The PDK used here is ASAP7 with modified .lib files: the timing, capacitance and power values were changed, while the .lef, .gds and wire RC files are unchanged. All results below are for the modified .lib, and differ from what the original PDK gives.

File: config.mk
export PLATFORM = asap7
export DESIGN_NAME = mux_4to1_rr_arbiter
export DESIGN_NICKNAME = d
export VERILOG_FILES = /design/src/rtl/mux_4to1_rr_arbiter.sv
export SDC_FILE = /design/constraint.sdc
export NUM_CORES = 1
export LEC_CHECK = 0
export ABC_AREA = 1
export CAP_MARGIN = 10
export CORE_UTILIZATION = 29
export CORNER = TC
export CTS_BUF_LIST = BUFx8_ASAP7_75t_R
export DETAILED_ROUTE_END_ITERATION = 16
export DONT_BUFFER_PORTS = 1
export PLACE_DENSITY = 0.42
export SKIP_CTS_REPAIR_TIMING = 1
export SLEW_MARGIN = 0
export SYNTH_ARGS = -nofsm -noshare
export SYNTH_HDL_FRONTEND = slang
export SYNTH_SLANG_ARGS = --single-unit
export TC_NLDM_LIB_FILES = /design/modified/asap7sc7p5t_AO_RVT_TT_nldm_211120.lib /design/modified/asap7sc7p5t_INVBUF_RVT_TT_nldm_220122.lib /design/modified/asap7sc7p5t_OA_RVT_TT_nldm_211120.lib /design/modified/asap7sc7p5t_SIMPLE_RVT_TT_nldm_211120.lib /design/modified/asap7sc7p5t_SEQ_RVT_TT_nldm_220123.lib
File: constraint.sdc
# times in ps, capacitances in fF
create_clock -name clk -period 550 [get_ports clk]
set_clock_uncertainty 20 [all_clocks]
set_input_delay 27.5 -clock clk [delete_from_list [all_inputs] [get_ports clk]]
set_output_delay 27.5 -clock clk [all_outputs]
set_load 0.5 [all_outputs]
File: src/rtl/mux_4to1_rr_arbiter.sv
// mux_4to1_rr_arbiter
//   Round-robin arbiter and sequencer for a shared 4:1 data multiplexer.
//   The block grants one requester at a time and drives the registered mux
//   selects {s1,s0}. It forwards the selected word to a single consumer over a
//   valid/ready handshake. A grant ends when the owner drops its request, or
//   after MAX_HOLD accepted transfers. At least one idle cycle always separates
//   two grants.
//
// Ports
//   clk        in   1       rising-edge clock
//   rst_n      in   1       synchronous active-low reset
//   req        in   4       per-requester request
//   d0..d3     in   DATA_W  requester data words
//   out_ready  in   1       consumer accepts out_data this cycle
//   grant      out  4       one-hot owner, 0000 when idle
//   s1, s0     out  1       registered mux selects
//   out_data   out  DATA_W  word selected by {s1,s0}
//   out_valid  out  1       owner is granted and still requesting
//   busy       out  1       a grant is active
//
// state    | meaning
// ---------+-------------------------------------------------------------
// ST_IDLE  | no owner; picks the next requester after r_last
// ST_GRANT | owner r_sel holds the mux; counts transfers in r_hold_cnt
module mux_4to1_rr_arbiter #(
  parameter int DATA_W   = 8,
  parameter int MAX_HOLD = 4
) (
  input  logic              clk,
  input  logic              rst_n,
  input  logic [3:0]        req,
  input  logic [DATA_W-1:0] d0,
  input  logic [DATA_W-1:0] d1,
  input  logic [DATA_W-1:0] d2,
  input  logic [DATA_W-1:0] d3,
  input  logic              out_ready,
  output logic [3:0]        grant,
  output logic              s1,
  output logic              s0,
  output logic [DATA_W-1:0] out_data,
  output logic              out_valid,
  output logic              busy
);

  localparam int               CNT_W     = $clog2(MAX_HOLD + 1);
  localparam logic [CNT_W-1:0] HOLD_LAST = CNT_W'(MAX_HOLD - 1);

  typedef enum logic {
    ST_IDLE  = 1'b0,
    ST_GRANT = 1'b1
  } state_t;

  state_t           r_state,    w_state_nxt;
  logic [3:0]       r_grant,    w_grant_nxt;
  logic [1:0]       r_sel,      w_sel_nxt;
  logic [CNT_W-1:0] r_hold_cnt, w_hold_cnt_nxt;
  logic [1:0]       r_last,     w_last_nxt;

  logic [1:0] w_pick;
  logic       w_found;
  logic       w_owner_req;
  logic       w_xfer;

  // Search starts one past the last owner; the 2-bit sum wraps mod 4.
  always_comb begin
    w_pick  = 2'd0;
    w_found = 1'b0;
    for (int k = 1; k <= 4; k++) begin
      if (!w_found && req[r_last + 2'(k)]) begin
        w_found = 1'b1;
        w_pick  = r_last + 2'(k);
      end
    end
  end

  // While granted, r_sel holds the owner index.
  assign w_owner_req = req[r_sel];
  assign w_xfer      = out_valid && out_ready;

  always_comb begin
    w_state_nxt    = r_state;
    w_grant_nxt    = r_grant;
    w_sel_nxt      = r_sel;
    w_hold_cnt_nxt = r_hold_cnt;
    w_last_nxt     = r_last;
    case (r_state)
      ST_IDLE: begin
        if (w_found) begin
          w_state_nxt    = ST_GRANT;
          w_grant_nxt    = 4'b0001 << w_pick;
          w_sel_nxt      = w_pick;
          w_hold_cnt_nxt = '0;
        end
      end
      ST_GRANT: begin
        if (w_xfer) begin
          w_hold_cnt_nxt = r_hold_cnt + CNT_W'(1);
        end
        // Selects keep their value on release so out_data does not move.
        if (!w_owner_req || (w_xfer && (r_hold_cnt == HOLD_LAST))) begin
          w_state_nxt    = ST_IDLE;
          w_grant_nxt    = 4'b0000;
          w_hold_cnt_nxt = '0;
          w_last_nxt     = r_sel;
        end
      end
      default: begin
        w_state_nxt = ST_IDLE;
        w_grant_nxt = 4'b0000;
      end
    endcase
  end

  always_ff @(posedge clk) begin
    if (!rst_n) begin
      r_state    <= ST_IDLE;
      r_grant    <= 4'b0000;
      r_sel      <= 2'd0;
      r_hold_cnt <= '0;
      r_last     <= 2'd3;
    end else begin
      r_state    <= w_state_nxt;
      r_grant    <= w_grant_nxt;
      r_sel      <= w_sel_nxt;
      r_hold_cnt <= w_hold_cnt_nxt;
      r_last     <= w_last_nxt;
    end
  end

  always_comb begin
    case (r_sel)
      2'd0:    out_data = d0;
      2'd1:    out_data = d1;
      2'd2:    out_data = d2;
      default: out_data = d3;
    endcase
  end

  assign grant     = r_grant;
  assign s1        = r_sel[1];
  assign s0        = r_sel[0];
  assign busy      = (r_state == ST_GRANT);
  assign out_valid = (r_state == ST_GRANT) && w_owner_req;

endmodule

File: asap7_excerpts/config.mk
# Some lines of asap7/config.mk
# A value set with ?= is a default, which the design's own settings replace.
export DONT_USE_CELLS          = *x1p*_ASAP7* *xp*_ASAP7*
export DONT_USE_CELLS          += SDF* ICG*
export PLACE_DENSITY ?= 0.60
export MIN_ROUTING_LAYER       ?= M2
export MIN_CLK_ROUTING_LAYER   ?= M4
export MAX_ROUTING_LAYER       ?= M7
File: asap7_excerpts/tech.lef
# Some lines of asap7/lef/asap7_tech_1x_201209.lef
LAYER M1
  TYPE ROUTING ;
  DIRECTION VERTICAL ;
  PITCH 0.036 ;
  WIDTH 0.018 ;
END M1
LAYER M2
  TYPE ROUTING ;
  DIRECTION HORIZONTAL ;
  WIDTH 0.018 ;
  PITCH 0.045 0.036 ;
END M2
LAYER M3
  TYPE ROUTING ;
  DIRECTION VERTICAL ;
  PITCH 0.036 ;
  WIDTH 0.018 ;
END M3
LAYER M4
  TYPE ROUTING ;
  DIRECTION HORIZONTAL ;
  PITCH 0.048 ;
  WIDTH 0.024 ;
END M4
LAYER M5
  TYPE ROUTING ;
  DIRECTION VERTICAL ;
  PITCH 0.048 ;
  WIDTH 0.024 ;
END M5
LAYER M6
  TYPE ROUTING ;
  DIRECTION HORIZONTAL ;
  PITCH 0.064 ;
  WIDTH 0.032 ;
END M6
LAYER M7
  TYPE ROUTING ;
  DIRECTION VERTICAL ;
  PITCH 0.064 ;
  WIDTH 0.032 ;
  TYPE ROUTING ;
  DIRECTION VERTICAL ;
END M7
# Some lines of asap7/lef/asap7sc7p5t_28_R_1x_220121a.lef
SITE asap7sc7p5t
  CLASS CORE ;
  SIZE 0.054 BY 0.270 ;
END asap7sc7p5t
File: asap7_excerpts/setRC.tcl
# Some lines of asap7/setRC.tcl
# Resistance in kohm and capacitance in fF, per um of wire. Final timing uses extracted values instead.
set_layer_rc -layer M2 -resistance 4.62311E-02 -capacitance 1.84542E-01
set_layer_rc -layer M3 -resistance 3.63251E-02 -capacitance 1.53955E-01
set_layer_rc -layer M4 -resistance 2.03083E-02 -capacitance 1.89434E-01
set_layer_rc -layer M5 -resistance 1.93005E-02 -capacitance 1.71593E-01
set_layer_rc -layer M6 -resistance 1.18619E-02 -capacitance 1.76146E-01
set_layer_rc -layer M7 -resistance 1.25311E-02 -capacitance 1.47030E-01
set_wire_rc -signal -resistance 3.23151E-02 -capacitance 1.73323E-01
set_wire_rc -clock -resistance 5.13971E-02 -capacitance 1.44549E-01
File: asap7_excerpts/modified/cells.lib
/* modified .lib: these are not the original PDK's values */
/* An excerpt, not the whole library; the values are the modified ones that the flow read. Cells:
   for some kinds of gate, the type with the most total area after synthesis (run 1). It also covers
   part of the worst setup path after synthesis (run 1). Some of that path's arcs have their delay
   table, with only the index points near the path's slews and loads. Of an arc's conditions, only
   those that set its delay on the path are kept. The other tables are samples, cut to their first
   index points. Units and nominal conditions, the same in each file, are given once. Everything
   else is left out. */
/* /design/modified/asap7sc7p5t_AO_RVT_TT_nldm_211120.lib (modified) */
library (asap7sc7p5t_AO_RVT_TT_nldm_211120) {
  delay_model : table_lookup;
  capacitive_load_unit (1,ff);
  leakage_power_unit : "1pW";
  time_unit : "1ps";
  voltage_unit : "1V";
  input_threshold_pct_fall : 50;
  input_threshold_pct_rise : 50;
  nom_voltage : 0.7;
  output_threshold_pct_fall : 50;
  output_threshold_pct_rise : 50;
  slew_lower_threshold_pct_fall : 10;
  slew_lower_threshold_pct_rise : 10;
  slew_upper_threshold_pct_fall : 90;
  slew_upper_threshold_pct_rise : 90;
  lu_table_template (delay_template_7x7_x1) {
    variable_1 : input_net_transition;
    variable_2 : total_output_net_capacitance;
  }
  power_lut_template (power_template_7x7_x1) {
    variable_1 : input_transition_time;
    variable_2 : total_output_net_capacitance;
  }
  cell (AO21x2_ASAP7_75t_R) {
    area : 0.10206;
    pin (Y) {
      direction : output;
      function : "(A1 * A2) + (B)";
      timing () {
        related_pin : "B";
        timing_sense : positive_unate;
        timing_type : combinational;
        when : "(!A1 * A2)";
        cell_fall (delay_template_7x7_x1) {
          index_1 ("20, 40");
          index_2 ("2.88, 5.76");
          values ( \
            "32.0424, 37.6822", \
            "36.8347, 42.4339" \
          );
        }
      }
    }
    pin (A1) {
      direction : input;
      capacitance : 0.645353;
    }
    pin (A2) {
      direction : input;
      capacitance : 0.663288;
    }
    pin (B) {
      direction : input;
      capacitance : 0.664037;
    }
  }
  cell (AOI21x1_ASAP7_75t_R) {
    area : 0.11664;
    leakage_power () {
      value : 96.4888;
    }
    pin (Y) {
      direction : output;
      function : "(!A1 * !B) + (!A2 * !B)";
      internal_power () {
        related_pin : "B";
        when : "(!A1 * !A2)";
        rise_power (power_template_7x7_x1) {
          index_1 ("5, 10");
          index_2 ("0.36, 0.72, 1.44");
          values ( \
            "0.489558, 0.497176, 0.506471", \
            "0.47847, 0.487945, 0.496516" \
          );
        }
      }
    }
    pin (A1) {
      direction : input;
      capacitance : 1.29052;
    }
    pin (A2) {
      direction : input;
      capacitance : 1.11742;
    }
    pin (B) {
      direction : input;
      capacitance : 1.31587;
    }
  }
}
/* /design/modified/asap7sc7p5t_INVBUF_RVT_TT_nldm_220122.lib (modified) */
library (asap7sc7p5t_INVBUF_RVT_TT_nldm_211120) {
  lu_table_template (delay_template_7x7_x1) {
    variable_1 : input_net_transition;
    variable_2 : total_output_net_capacitance;
  }
  cell (BUFx12f_ASAP7_75t_R) {
    area : 0.26244;
    leakage_power () {
      value : 859.472;
    }
    pin (Y) {
      direction : output;
      function : "A";
      timing () {
        related_pin : "A";
        timing_sense : positive_unate;
        timing_type : combinational;
        cell_rise (delay_template_7x7_x1) {
          index_1 ("20, 40, 80");
          index_2 ("5.76, 11.52");
          values ( \
            "29.6852, 33.4684", \
            "36.8411, 40.7225", \
            "46.6768, 50.72" \
          );
        }
      }
    }
    pin (A) {
      direction : input;
      capacitance : 2.10859;
    }
  }
  cell (INVx1_ASAP7_75t_R) {
    area : 0.04374;
    leakage_power () {
      value : 43.485;
    }
    pin (Y) {
      direction : output;
      function : "!A";
      timing () {
        related_pin : "A";
        timing_sense : negative_unate;
        timing_type : combinational;
        cell_rise (delay_template_7x7_x1) {
          index_1 ("5, 10");
          index_2 ("0.72, 1.44");
          values ( \
            "9.53187, 13.5809", \
            "12.0051, 16.0299" \
          );
        }
      }
    }
    pin (A) {
      direction : input;
      capacitance : 0.619928;
    }
  }
}
/* /design/modified/asap7sc7p5t_OA_RVT_TT_nldm_211120.lib (modified) */
library (asap7sc7p5t_OA_RVT_TT_nldm_211120) {
  lu_table_template (delay_template_7x7_x1) {
    variable_1 : input_net_transition;
    variable_2 : total_output_net_capacitance;
  }
  cell (OAI21x1_ASAP7_75t_R) {
    area : 0.11664;
    leakage_power () {
      value : 109.266;
    }
    pin (Y) {
      direction : output;
      function : "(!A1 * !A2) + (!B)";
      timing () {
        related_pin : "A1";
        timing_sense : negative_unate;
        timing_type : combinational;
        cell_rise (delay_template_7x7_x1) {
          index_1 ("5, 10, 20");
          index_2 ("0.72, 1.44");
          values ( \
            "14.6709, 18.7176", \
            "16.825, 20.9123", \
            "21.2932, 25.5927" \
          );
        }
      }
    }
    pin (A1) {
      direction : input;
      capacitance : 1.10128;
    }
    pin (A2) {
      direction : input;
      capacitance : 0.942972;
    }
    pin (B) {
      direction : input;
      capacitance : 1.23818;
    }
  }
}
/* /design/modified/asap7sc7p5t_SIMPLE_RVT_TT_nldm_211120.lib (modified) */
library (asap7sc7p5t_SIMPLE_RVT_TT_nldm_211120) {
  lu_table_template (delay_template_7x7_x1) {
    variable_1 : input_net_transition;
    variable_2 : total_output_net_capacitance;
  }
  power_lut_template (power_template_7x7_x1) {
    variable_1 : input_transition_time;
    variable_2 : total_output_net_capacitance;
  }
  cell (AND2x2_ASAP7_75t_R) {
    area : 0.08748;
    leakage_power () {
      value : 113.837;
    }
    pin (Y) {
      direction : output;
      function : "(A * B)";
    }
    pin (A) {
      direction : input;
      capacitance : 0.521992;
    }
    pin (B) {
      direction : input;
      capacitance : 0.568428;
    }
  }
  cell (AND3x2_ASAP7_75t_R) {
    area : 0.10206;
    pin (Y) {
      direction : output;
      function : "(A * B * C)";
      timing () {
        related_pin : "A";
        timing_sense : positive_unate;
        timing_type : combinational;
        cell_rise (delay_template_7x7_x1) {
          index_1 ("20, 40, 80");
          index_2 ("1.44, 2.88, 5.76");
          values ( \
            "42.2564, 47.9818, 57.519", \
            "50.0033, 55.7386, 65.2921", \
            "61.4561, 67.3628, 77.0887" \
          );
        }
      }
    }
    pin (A) {
      direction : input;
      capacitance : 0.637695;
    }
    pin (B) {
      direction : input;
      capacitance : 0.594869;
    }
    pin (C) {
      direction : input;
      capacitance : 0.630843;
    }
  }
  cell (NAND2x1_ASAP7_75t_R) {
    area : 0.08748;
    leakage_power () {
      value : 74.8131;
    }
    pin (Y) {
      direction : output;
      function : "(!A) + (!B)";
      timing () {
        related_pin : "A";
        timing_sense : negative_unate;
        timing_type : combinational;
        cell_fall (delay_template_7x7_x1) {
          index_1 ("20, 40, 80");
          index_2 ("1.44, 2.88, 5.76");
          values ( \
            "20.237, 27.0851, 39.8319", \
            "25.116, 33.1209, 47.2432", \
            "31.5899, 41.8344, 58.7961" \
          );
        }
      }
      internal_power () {
        related_pin : "B";
        rise_power (power_template_7x7_x1) {
          index_1 ("5, 10, 20");
          index_2 ("0.72, 1.44");
          values ( \
            "0.378095, 0.393136", \
            "0.363221, 0.375005", \
            "0.348506, 0.357472" \
          );
        }
      }
    }
    pin (A) {
      direction : input;
      capacitance : 0.792146;
    }
    pin (B) {
      direction : input;
      capacitance : 0.792265;
    }
  }
  cell (NOR2x2_ASAP7_75t_R) {
    area : 0.1458;
    leakage_power () {
      value : 126.377;
    }
    pin (Y) {
      direction : output;
      function : "(!A * !B)";
      timing () {
        related_pin : "A";
        timing_sense : negative_unate;
        timing_type : combinational;
        cell_rise (delay_template_7x7_x1) {
          index_1 ("5, 10, 20");
          index_2 ("1.44, 2.88");
          values ( \
            "14.2313, 18.5961", \
            "16.5072, 20.9002", \
            "20.097, 25.0038" \
          );
        }
      }
    }
    pin (A) {
      direction : input;
      capacitance : 1.60256;
    }
    pin (B) {
      direction : input;
      capacitance : 1.70219;
    }
  }
  cell (XNOR2x2_ASAP7_75t_R) {
    area : 0.16038;
    leakage_power () {
      value : 231.806;
    }
    pin (Y) {
      direction : output;
      function : "(A * B) + (!A * !B)";
      timing () {
        related_pin : "A";
        timing_sense : positive_unate;
        timing_type : combinational;
        when : "B";
        cell_rise (delay_template_7x7_x1) {
          index_1 ("5, 10, 20");
          index_2 ("1.44, 2.88");
          values ( \
            "22.3441, 26.115", \
            "23.5222, 27.2926", \
            "25.8161, 29.574" \
          );
        }
      }
    }
    pin (A) {
      direction : input;
      capacitance : 0.787851;
    }
    pin (B) {
      direction : input;
      capacitance : 0.761682;
    }
  }
}
/* /design/modified/asap7sc7p5t_SEQ_RVT_TT_nldm_220123.lib (modified) */
library (asap7sc7p5t_SEQ_RVT_TT_nldm_220123) {
  lu_table_template (delay_template_7x7) {
    variable_1 : input_net_transition;
    variable_2 : total_output_net_capacitance;
  }
  power_lut_template (passive_power_template_7x1) {
    variable_1 : input_transition_time;
  }
  cell (DFFHQNx1_ASAP7_75t_R) {
    area : 0.2916;
    leakage_power () {
      value : 151.626;
    }
    pin (QN) {
      direction : output;
      function : "IQN";
      timing () {
        related_pin : "CLK";
        timing_sense : non_unate;
        timing_type : rising_edge;
        cell_rise (delay_template_7x7) {
          index_1 ("5, 10");
          index_2 ("5.76, 11.52, 23.04");
          values ( \
            "75.9226, 100.503, 147.981", \
            "77.7229, 102.303, 149.777" \
          );
        }
      }
    }
    pin (CLK) {
      direction : input;
      capacitance : 0.560188;
      internal_power () {
        when : "(!D * !QN)";
        fall_power (passive_power_template_7x1) {
          index_1 ("5, 10, 20");
          values ( \
            "0.872232, 0.867016, 0.858049" \
          );
        }
      }
    }
    pin (D) {
      direction : input;
      capacitance : 0.65941;
    }
    ff (IQN,IQNN) {
      clocked_on : "CLK";
      next_state : "!D";
    }
  }
}
Results with the modified .lib:
# Use of the excerpt's cells after synthesis (run 1)
# synth_cells_by_type
cell_type	count	area_um2
DFFHQNx1	12	3.499
NAND2x1	24	2.100
AOI21x1	16	1.866
INVx1	17	0.744
OAI21x1	6	0.700
AND2x2	4	0.350
NOR2x2	2	0.292
BUFx12f	1	0.262
XNOR2x2	1	0.160
AND3x2	1	0.102
AO21x2	1	0.102
types not in the excerpt (19)	58	7.013
all cells	143	17.190

# Worst setup path after synthesis (run 1), arc by arc
# Ideal clock, no wire load.
# synth_path_start
path_type	register -> register
launch_clock_arrival_ps	0.0
# synth_path_arcs
cell_type	pins	edge_in_out	in_slew_ps	load_fF	cell_delay_ps
DFFHQNx1	CLK->QN	rise->rise	0.0	6.02	75.2
BUFx12f	A->Y	rise->rise	65.4	10.61	46.4
NAND2x1	A->Y	rise->fall	22.0	1.96	23.2
AOI22x1	B2->Y	fall->rise	28.2	4.22	31.3
AOI21x1	A1->Y	rise->fall	48.7	4.57	31.9
AO21x2	B->Y	fall->fall	39.8	4.89	40.7
NAND2x2	B->Y	fall->rise	22.6	1.60	22.2
AND3x2	A->Y	rise->rise	24.6	0.66	40.9
# synth_path_end
t_arrival_ps	312.0
t_required_ps	508.2
path_slack_ps	196.2

Results with the modified .lib:
==> reports/metrics.cfg, run 1 <==
[setup_path]
crit_slowest_cell=DFFHQNx1
slowest_delay_ps=121
required_ps=585
cp_top_family=compound AO/OA/AOI/OAI gates
path_cells=INVx4, NAND2x1, AOI22x1, AOI21x1, AO21x2, OAI21x1, BUFx2, AOI21x1, BUFx2
path_class=flop to flop
worstPathBufferInverterCount=3
critPathLaunchType=flop
r2r_slack_ps=88
crit_path_max_fanout=13
arrival_ps=497
end_kind=flop

[clock_network]
cts_tree=built
clk_pin_slew_ps=18
clk_latency_ps=65
clkSinkCount=12
cts_buffer_depth=2
clockRootBuffer=BUFx8
cts_buffers=3
h-tree-depth=1

[logic_synthesis]
synth_seq_cells=12
async_reset_ff_share_pct=0
ys_top_cells_by_area=DFFHQNx1 20%, NAND2x1 12%, AOI21x1 11%
avgSynthCellArea_um2=0.1202
synth.yosys.seq_area_share_pct=20.36
yosysMostFrequentCell=NAND2x1
synth_flop_cell=DFFHQNx1
syn-num-nets=182
syn_inst=143
yosys_warnings=1
synth_cell_types=30
netlist_area_um2=17.19
yosysTopAreaCell=DFFHQNx1
netlist_top_cells_count=24 x NAND2x1, 17 x INVx1, 16 x AOI21x1
netlist.area_leader.share_pct=20.36

[detailed_routing]
first_pass_iters=2
drc_errors=0
dr_total_vias=1273
viasPerCell=6.210
ant_nets=0
wl_per_cell_um=1.839
drt-initial-drc-count=14
wl_um=377

[place]
gp_congestion=0.5038
hpwl_um=325
portBuffers=0
place_area_um2=18.34

[global_route]
grt_pass1_wl_um=602
grt_max_degree=14
track_usage_pct=4.906
grt_pass1_vias=1279
gr-total-overflow=0

[timing]
fin_crit_ps=461.5
max_freq_mhz=2167
rsz0062_at_grt=no
setup_viol=0
slew_viol_final=0
min_period_over_period_pct=83.91
hold_violations=0
relSlewSlack_pct=51.28
worst_pin_slew_ps=155.9
finalSetupTns_ps=0

[final_layout]
area_growth_pct=12.30
finalInstanceArea_um2=19.30
antennaDiodeCount=0
final_layout_size_suffix_gt1_share_pct=26.17
nets=190

[floorplan]
die_h_um=9.699
die_w_um=9.699
die_area_um2=94.07
ioPinCount=55
fp.coreArea_um2=57.97
row_count=28
start_util_pct=29.65

[flow_run]
max-cap-violations=0

[status]
status=completed

[power]
vdd_drop_max_mv=1.577
power_density_nw_per_um2=10690
leakage_uw=0.01114

[worst_hold_path]
hp-class=input port to flop

## area by class of cell
type	instances	area [um2]
Sequential cell	12	3.499
Timing Repair Buffer	6	0.4374
Clock buffer	3	0.5249
Fill cell	305	38.67
Multi-Input combinational cell	105	11.98
Tap cell	56	1.633
Inverter	23	1.225
## final timing paths
check / start / to / cells after the start
worst min register to register: r_hold_cnt[1] / r_hold_cnt[1] / 1
worst max-delay path: r_last[0] / r_hold_cnt[2] / 9
worst min-delay path: out_ready / grant[0] / 5
worst max register to register: r_last[0] / r_hold_cnt[2] / 9
## kinds of logic after synthesis
group | count (synthesis) | synth area share, %
flops | 12 | 20.36
simple gates | 39 | 22.31
compound gates | 64 | 45.55
xor+xnor | 2 | 1.866
buf+inv | 26 | 9.924
## state kept, by name (all words and copies together) (netlist names)
signal	cells
grant	4
busy	1
r_last	2
r_sel	2
r_hold_cnt	3
## worst reg2reg max path, delay by kind of cell (launching register included)
kind | cells | stage delay [ps]
flops | 1 | 121
compound gates | 5 | 136
buf+inv | 3 | 113
simple gates | 1 | 62
## per-layer routing
layer / up-vias / wire length [um] / global-route usage (%)
M1: 513 / - / -
M2: 642 / 141 / 9.856
M3: 75 / 166 / 8.979
M4: 43 / 29 / 2.109
M5: 0 / 40 / 3.254
M6: 0 / 0 / 0
M7: - / 0 / 0
## power breakdown
group	internal (uW)	switching [uW]	total (uW)
Sequential	52.3	7.12	59.4
Clock	29.3	9.51	38.8
Combinational	61.0	47.0	108
Total	143	63.7	206
## cell usage in the layout (no fill, tap or decap), types with 6 or more instances in the layout
master    Yosys  final
DFFHQNx1     12     12
OA21x2        6      6
AO21x1       11     11
NAND2x1      24     24
INVx1        17     17
AO22x1        8      8
BUFx2         1      6
OAI21x1       6      6
AOI21x1      16     16
AO221x1       8      8
## stage by stage
stage          setup WS [ps]  std cells  hold slack, ps  power (uW)  util (%)
6_report               88.49        205           13.38       206.3     33.30
5_1_grt                67.69        205           17.18       213.3     33.30
4_1_cts                108.3        199          -58.54       205.7     32.55
3_5_place_dp           104.8        196           12.08       167.9     31.64
3_3_place_gp           110.4        196           11.91       167.7     31.64
2_1_floorplan          196.2        143           37.20       163.9         -
No activity file was read; power rests on OpenSTA's default activity.
==> inputs of run 2 (changes only) <==
clock period = 470 ps   (was 550 ps; I/O delays follow)
Results with the modified .lib:
==> reports/metrics.cfg, run 2 (same netlist as run 1, synthesis figures left out) <==
[status]
status=completed  ; unchanged

[setup_path]
slowest_delay_ps=97  ; was 121 ps
r2r_start=r_last[0]  ; unchanged
ff2ff_path_depth=9  ; unchanged
required_ps=506  ; was 585 ps
r2r_slack_ps=47  ; was 88 ps
path_class=flop to flop  ; unchanged
end_kind=flop  ; unchanged
critPathLaunchType=flop  ; unchanged
path_cells=INVx4, NAND2x1, AOI22x1, AOI21x1, AO21x2, OAI21x1, BUFx2, AOI21x1, BUFx2  ; unchanged
worstPathBufferInverterCount=3  ; unchanged
crit_slowest_cell=DFFHQNx1  ; unchanged
crit_path_max_fanout=9  ; was 13
rr_endpoint=r_hold_cnt[2]  ; unchanged
arrival_ps=459  ; was 497 ps
cp_top_family=compound AO/OA/AOI/OAI gates  ; unchanged

[place]
hpwl_um=321.9  ; was 325 um
gp_congestion=0.5042  ; was 0.5038
portBuffers=0  ; unchanged

[timing]
setup_viol=0  ; unchanged
slew_viol_final=0  ; unchanged
relSlewSlack_pct=62.69  ; was 51.28%
rsz0062_at_grt=no  ; unchanged
hold_violations=0  ; unchanged
fin_crit_ps=423.4  ; was 461.5 ps
finalSetupTns_ps=0  ; unchanged
min_period_over_period_pct=90.10  ; was 83.91%
max_freq_mhz=2362  ; was 2167 MHz
worst_pin_slew_ps=119.4  ; was 155.9 ps
whs_ps=7.958  ; was 13.38 ps

[power]
switching_power_uw=76.12  ; was 63.67 uW
p_sw_share_pct=31.19  ; was 30.87%
p_seq_share_pct=28.0  ; was 28.8%
power_density_nw_per_um2=12490  ; was 10690 nW/um2
clkPwrFrac_pct=19.4  ; was 18.8%
p_comb_share_pct=52.5  ; was 52.4%
vdd_drop_max_mv=2.513  ; was 1.577 mV
leakage_uw=0.01150  ; was 0.01114 uW
internal_power_uw=167.9  ; was 142.6 uW

[clock_network]
clk_latency_ps=65  ; about the same
clkSinkCount=12  ; unchanged
cts_tree=built  ; unchanged
clk_pin_slew_ps=19  ; was 18 ps
cts_buffers=3  ; unchanged
clockRootBuffer=BUFx8  ; unchanged
cts_buffer_depth=2  ; unchanged
h-tree-depth=1  ; unchanged

[global_route]
track_usage_pct=4.833  ; was 4.906%
grt_max_degree=10  ; was 14
grt_pass1_vias=1241  ; was 1279
gr-total-overflow=0  ; unchanged
grt_pass1_wl_um=588  ; was 602 um

[detailed_routing]
drt-initial-drc-count=15  ; was 14
wl_m4_um=27  ; was 29 um
wl_per_cell_um=1.822  ; was 1.839 um
m3_length_um=163  ; was 166 um
dr_total_vias=1289  ; was 1273
wl_um=379  ; was 377 um
drc_errors=0  ; unchanged
first_pass_iters=2  ; unchanged
viasPerCell=6.197  ; was 6.210
ant_nets=0  ; unchanged
m2_length_um=146  ; was 141 um

[final_layout]
final_layout_size_suffix_gt1_share_pct=27.63  ; was 26.17%
nets=192  ; was 190
area_growth_pct=13.65  ; was 12.30%
antennaDiodeCount=0  ; unchanged
fillers=291  ; was 305
largest_register_ff_count=4  ; unchanged
multiInputGateArea_um2=11.98  ; unchanged
post-route-util_pct=33.70  ; was 33.30%
final_cell_mix=24 x NAND2x1, 17 x INVx1, 16 x AOI21x1, 12 x DFFHQNx1, 11 x AO21x1  ; unchanged
seq_area_um2=3.499  ; unchanged
layout_commonest_cell=NAND2x1  ; unchanged

[flow_run]
max-cap-violations=0  ; unchanged

[floorplan]
ioPinCount=55  ; unchanged
start_util_pct=29.65  ; unchanged
die_w_um=9.699  ; unchanged
die_h_um=9.699  ; unchanged
row_count=28  ; unchanged
die_area_um2=94.07  ; unchanged
fp.coreArea_um2=57.97  ; unchanged

[worst_hold_path]
holdCritStartpoint=out_ready  ; unchanged
hold-path-cell-count=5  ; unchanged
whs_endpoint=grant[3]  ; was grant[0]
hp-class=input port to flop  ; unchanged

-- run 2: cell count changes in the layout (fill, tap and decap cells not counted) --
cell	before	now
INVx2	1	2
BUFx3	0	2
-- run 2: per-layer routing --
| layer | share of wire (%) | GRT usage [%] | vias to the layer above |
|---|---|---|---|
| M2 | 39 | 9.602 | 657 |
| M4 | 7.1 | 2.024 | 41 |
| M1 | - | - | 518 |
| M7 | 0 | 0 | - |
| M6 | 0 | 0 | 0 |
| M3 | 43 | 8.653 | 73 |
| M5 | 11 | 3.650 | 0 |
-- run 2: per-stage QoR --
| step | setup WS, ps | total power [uW] | std cells | instance area [um2] |
|---|---|---|---|---|
| CTS | 68.40 | 243.8 | 202 | 19.10 |
| detailed placement | 71.79 | 197.4 | 198 | 18.52 |
| floorplan | 116.2 | 191.7 | 143 | 17.19 |
| global route | 30.42 | 252.1 | 208 | 19.54 |
| global placement | 76.20 | 197.1 | 198 | 18.52 |
| finish | 46.55 | 244.0 | 208 | 19.54 |
-- run 2: how the worst max path moves through the flow --
| stage | startpoint | end | slack [ps] | cells past startpoint |
|---|---|---|---|---|
| final | r_last[0] | r_hold_cnt[2] | 47 | 9 |
| after global routing | r_last[0] | r_hold_cnt[2] | 30 | 9 |
| after floorplan | r_last[0] | r_hold_cnt[0] | 116 | 7 |
| after CTS | r_last[0] | grant[0] | 68 | 8 |
| after detailed placement | r_last[0] | grant[0] | 72 | 8 |
| after global placement | r_last[0] | grant[0] | 76 | 8 |
-- run 2: layout make-up --
class	count	area share [%]
Multi-Input combinational cell	105	61.34
Sequential cell	12	17.91
Tap cell	56	8.358
Inverter	23	6.269
Timing Repair Buffer	8	3.134
Clock buffer	3	2.687
Clock inverter	1	0.2985
-- run 2: tightest hold or removal path, stage by stage --
cell and delay, ps:
NAND2x1 12, OAI21x1 17, AOI21x1 18, NAND2x1 24, AOI21x1 13
-- run 2: power by group through the flow --
stage	Combinational, uW	Clock (uW)	Sequential [uW]
floorplan	123	0	69.0
global placement	127	0	70.3
detailed placement	127	0	70.4
CTS	127	47.9	68.5
global route	134	48.9	68.8
finish	128	47.4	68.4
==> inputs of run 3 (changes only) <==
CTS_BUF_LIST = BUFx4_ASAP7_75t_R BUFx8_ASAP7_75t_R   (was BUFx8_ASAP7_75t_R)
Results with the modified .lib:
==> reports/metrics.cfg, run 3 (same netlist as run 1, synthesis figures left out) <==
[place]
hpwl_um=321.9  ; unchanged
portBuffers=0  ; unchanged
gp_congestion=0.5042  ; unchanged

[timing]
hold_violations=5  ; was 0
setup_viol=0  ; unchanged
relSlewSlack_pct=62.72  ; was 62.69%
min_period_over_period_pct=90.46  ; was 90.10%
fin_crit_ps=425.2  ; was 423.4 ps
finalSetupTns_ps=0  ; unchanged
max_freq_mhz=2352  ; was 2362 MHz
slew_viol_final=0  ; unchanged
whs_ps=-3.258  ; was 7.958 ps
worst_pin_slew_ps=119.3  ; was 119.4 ps
rsz0062_at_grt=no  ; unchanged

[floorplan]
row_count=28  ; unchanged
die_w_um=9.699  ; unchanged
die_area_um2=94.07  ; unchanged
fp.coreArea_um2=57.97  ; unchanged
start_util_pct=29.65  ; unchanged
die_h_um=9.699  ; unchanged
ioPinCount=55  ; unchanged

[setup_path]
required_ps=516  ; was 506 ps
r2r_start=r_last[0]  ; unchanged
arrival_ps=471  ; was 459 ps
path_class=flop to flop  ; unchanged
path_cells=INVx4, NAND2x1, AOI22x1, AOI21x1, AO21x2, OAI21x1, BUFx2, AOI21x1, BUFx2  ; unchanged
cp_top_family=compound AO/OA/AOI/OAI gates  ; unchanged
critPathLaunch=r_last[0]  ; unchanged
crit_slowest_cell=DFFHQNx1  ; unchanged
crit_path_max_fanout=9  ; unchanged
slowest_delay_ps=100  ; was 97 ps
critPathLaunchType=flop  ; unchanged
worstPathBufferInverterCount=3  ; unchanged
end_kind=flop  ; unchanged

[final_layout]
post-route-util_pct=33.45  ; was 33.70%
antennaDiodeCount=0  ; unchanged
final_layout_size_suffix_gt1_share_pct=28.10  ; was 27.63%
area_growth_pct=12.81  ; was 13.65%
fillers=290  ; was 291
final_cell_mix=24 x NAND2x1, 17 x INVx1, 16 x AOI21x1, 12 x DFFHQNx1, 11 x AO21x1  ; unchanged
layout_commonest_cell=NAND2x1  ; unchanged
largest_register_ff_count=4  ; unchanged
nets=193  ; was 192

[status]
status=finished, violations left  ; was completed
violations=negative hold slack

[detailed_routing]
wl_per_cell_um=1.828  ; was 1.822 um
dr_total_vias=1280  ; was 1289
drt-initial-drc-count=15  ; unchanged
viasPerCell=6.124  ; was 6.197
wl_um=382  ; was 379 um
drc_errors=0  ; unchanged
ant_nets=0  ; unchanged
first_pass_iters=2  ; unchanged

[worst_hold_path]
holdCritStartpoint=out_ready  ; unchanged
hp-class=input port to flop  ; unchanged

[clock_network]
cts_buffers=3  ; unchanged
h-tree-depth=1  ; unchanged
clk_latency_ps=75  ; was 65 ps
cts_tree=built  ; unchanged
clockRootBuffer=BUFx4  ; was BUFx8
clk_pin_slew_ps=28  ; was 19 ps
clkSinkCount=12  ; unchanged
cts_buffer_depth=2  ; unchanged

[global_route]
grt_pass1_wl_um=588  ; unchanged
gr-total-overflow=0  ; unchanged
track_usage_pct=4.848  ; was 4.833%
grt_pass1_vias=1234  ; was 1241
grt_max_degree=10  ; unchanged

[power]
leakage_uw=0.01124  ; was 0.01150 uW
power_density_nw_per_um2=11780  ; was 12490 nW/um2
vdd_drop_max_mv=2.054  ; was 2.513 mV

[flow_run]
max-cap-violations=0  ; unchanged

[run 3: cell count changes in the layout (fill, tap and decap cells not counted)]
cell,before,now
BUFx2,6,7
BUFx4,0,3
BUFx8,3,0
[run 3: final timing paths]
kind	cells after the start	end	slack (ps)
min reg2reg	1	r_hold_cnt[1]	44
min	5	grant[1]	-3
max reg2reg	9	r_hold_cnt[2]	45
max	9	r_hold_cnt[2]	45
[run 3: final cells by class]
cell class | count | area, um2 | share of cell area (%)
clock inverters | 1 | 0.05832 | 0.3008
clock buffers | 3 | 0.3062 | 1.579
multi-input cells | 105 | 11.98 | 61.80
inverters | 23 | 1.225 | 6.316
well taps | 56 | 1.633 | 8.421
repair buffers | 9 | 0.6853 | 3.534
flip-flops and latches | 12 | 3.499 | 18.05
[run 3: power breakdown]
group	internal (uW)	switching (uW)
clock	18.9	11.8
sequential	60.9	7.26
combinational	72.8	56.7
total	153	75.8
[run 3: per-layer routing]
| metal | vias to the layer above | routed length (um) | global-route usage (%) |
|---|---|---|---|
| M6 | 0 | 0 | 0 |
| M1 | 520 | - | - |
| M4 | 38 | 27 | 2.278 |
| M5 | 0 | 40 | 3.518 |
| M2 | 651 | 146 | 9.564 |
| M3 | 71 | 168 | 8.653 |
| M7 | - | 0 | 0 |
[run 3: stage by stage]
step                      setup WS (ps)  cell area, um2  cells  total power [uW]  hold WS (ps)
after global routing              29.37           19.39    209             236.4        0.2414
after detailed placement          71.79           18.52    198             197.4         8.182
after CTS                         65.99           18.88    202             226.9        -75.65
after global placement            76.20           18.52    198             197.1         8.101
final                             44.82           19.39    209             228.4        -3.258
after floorplan                   116.2           17.19    143             191.7         33.20
[run 3: tightest hold or removal path, cell delays in order]
cell     delay (ps)
NAND2x1          12
OAI21x1          17
AOI21x1          18
NAND2x1          24
AOI21x1          12
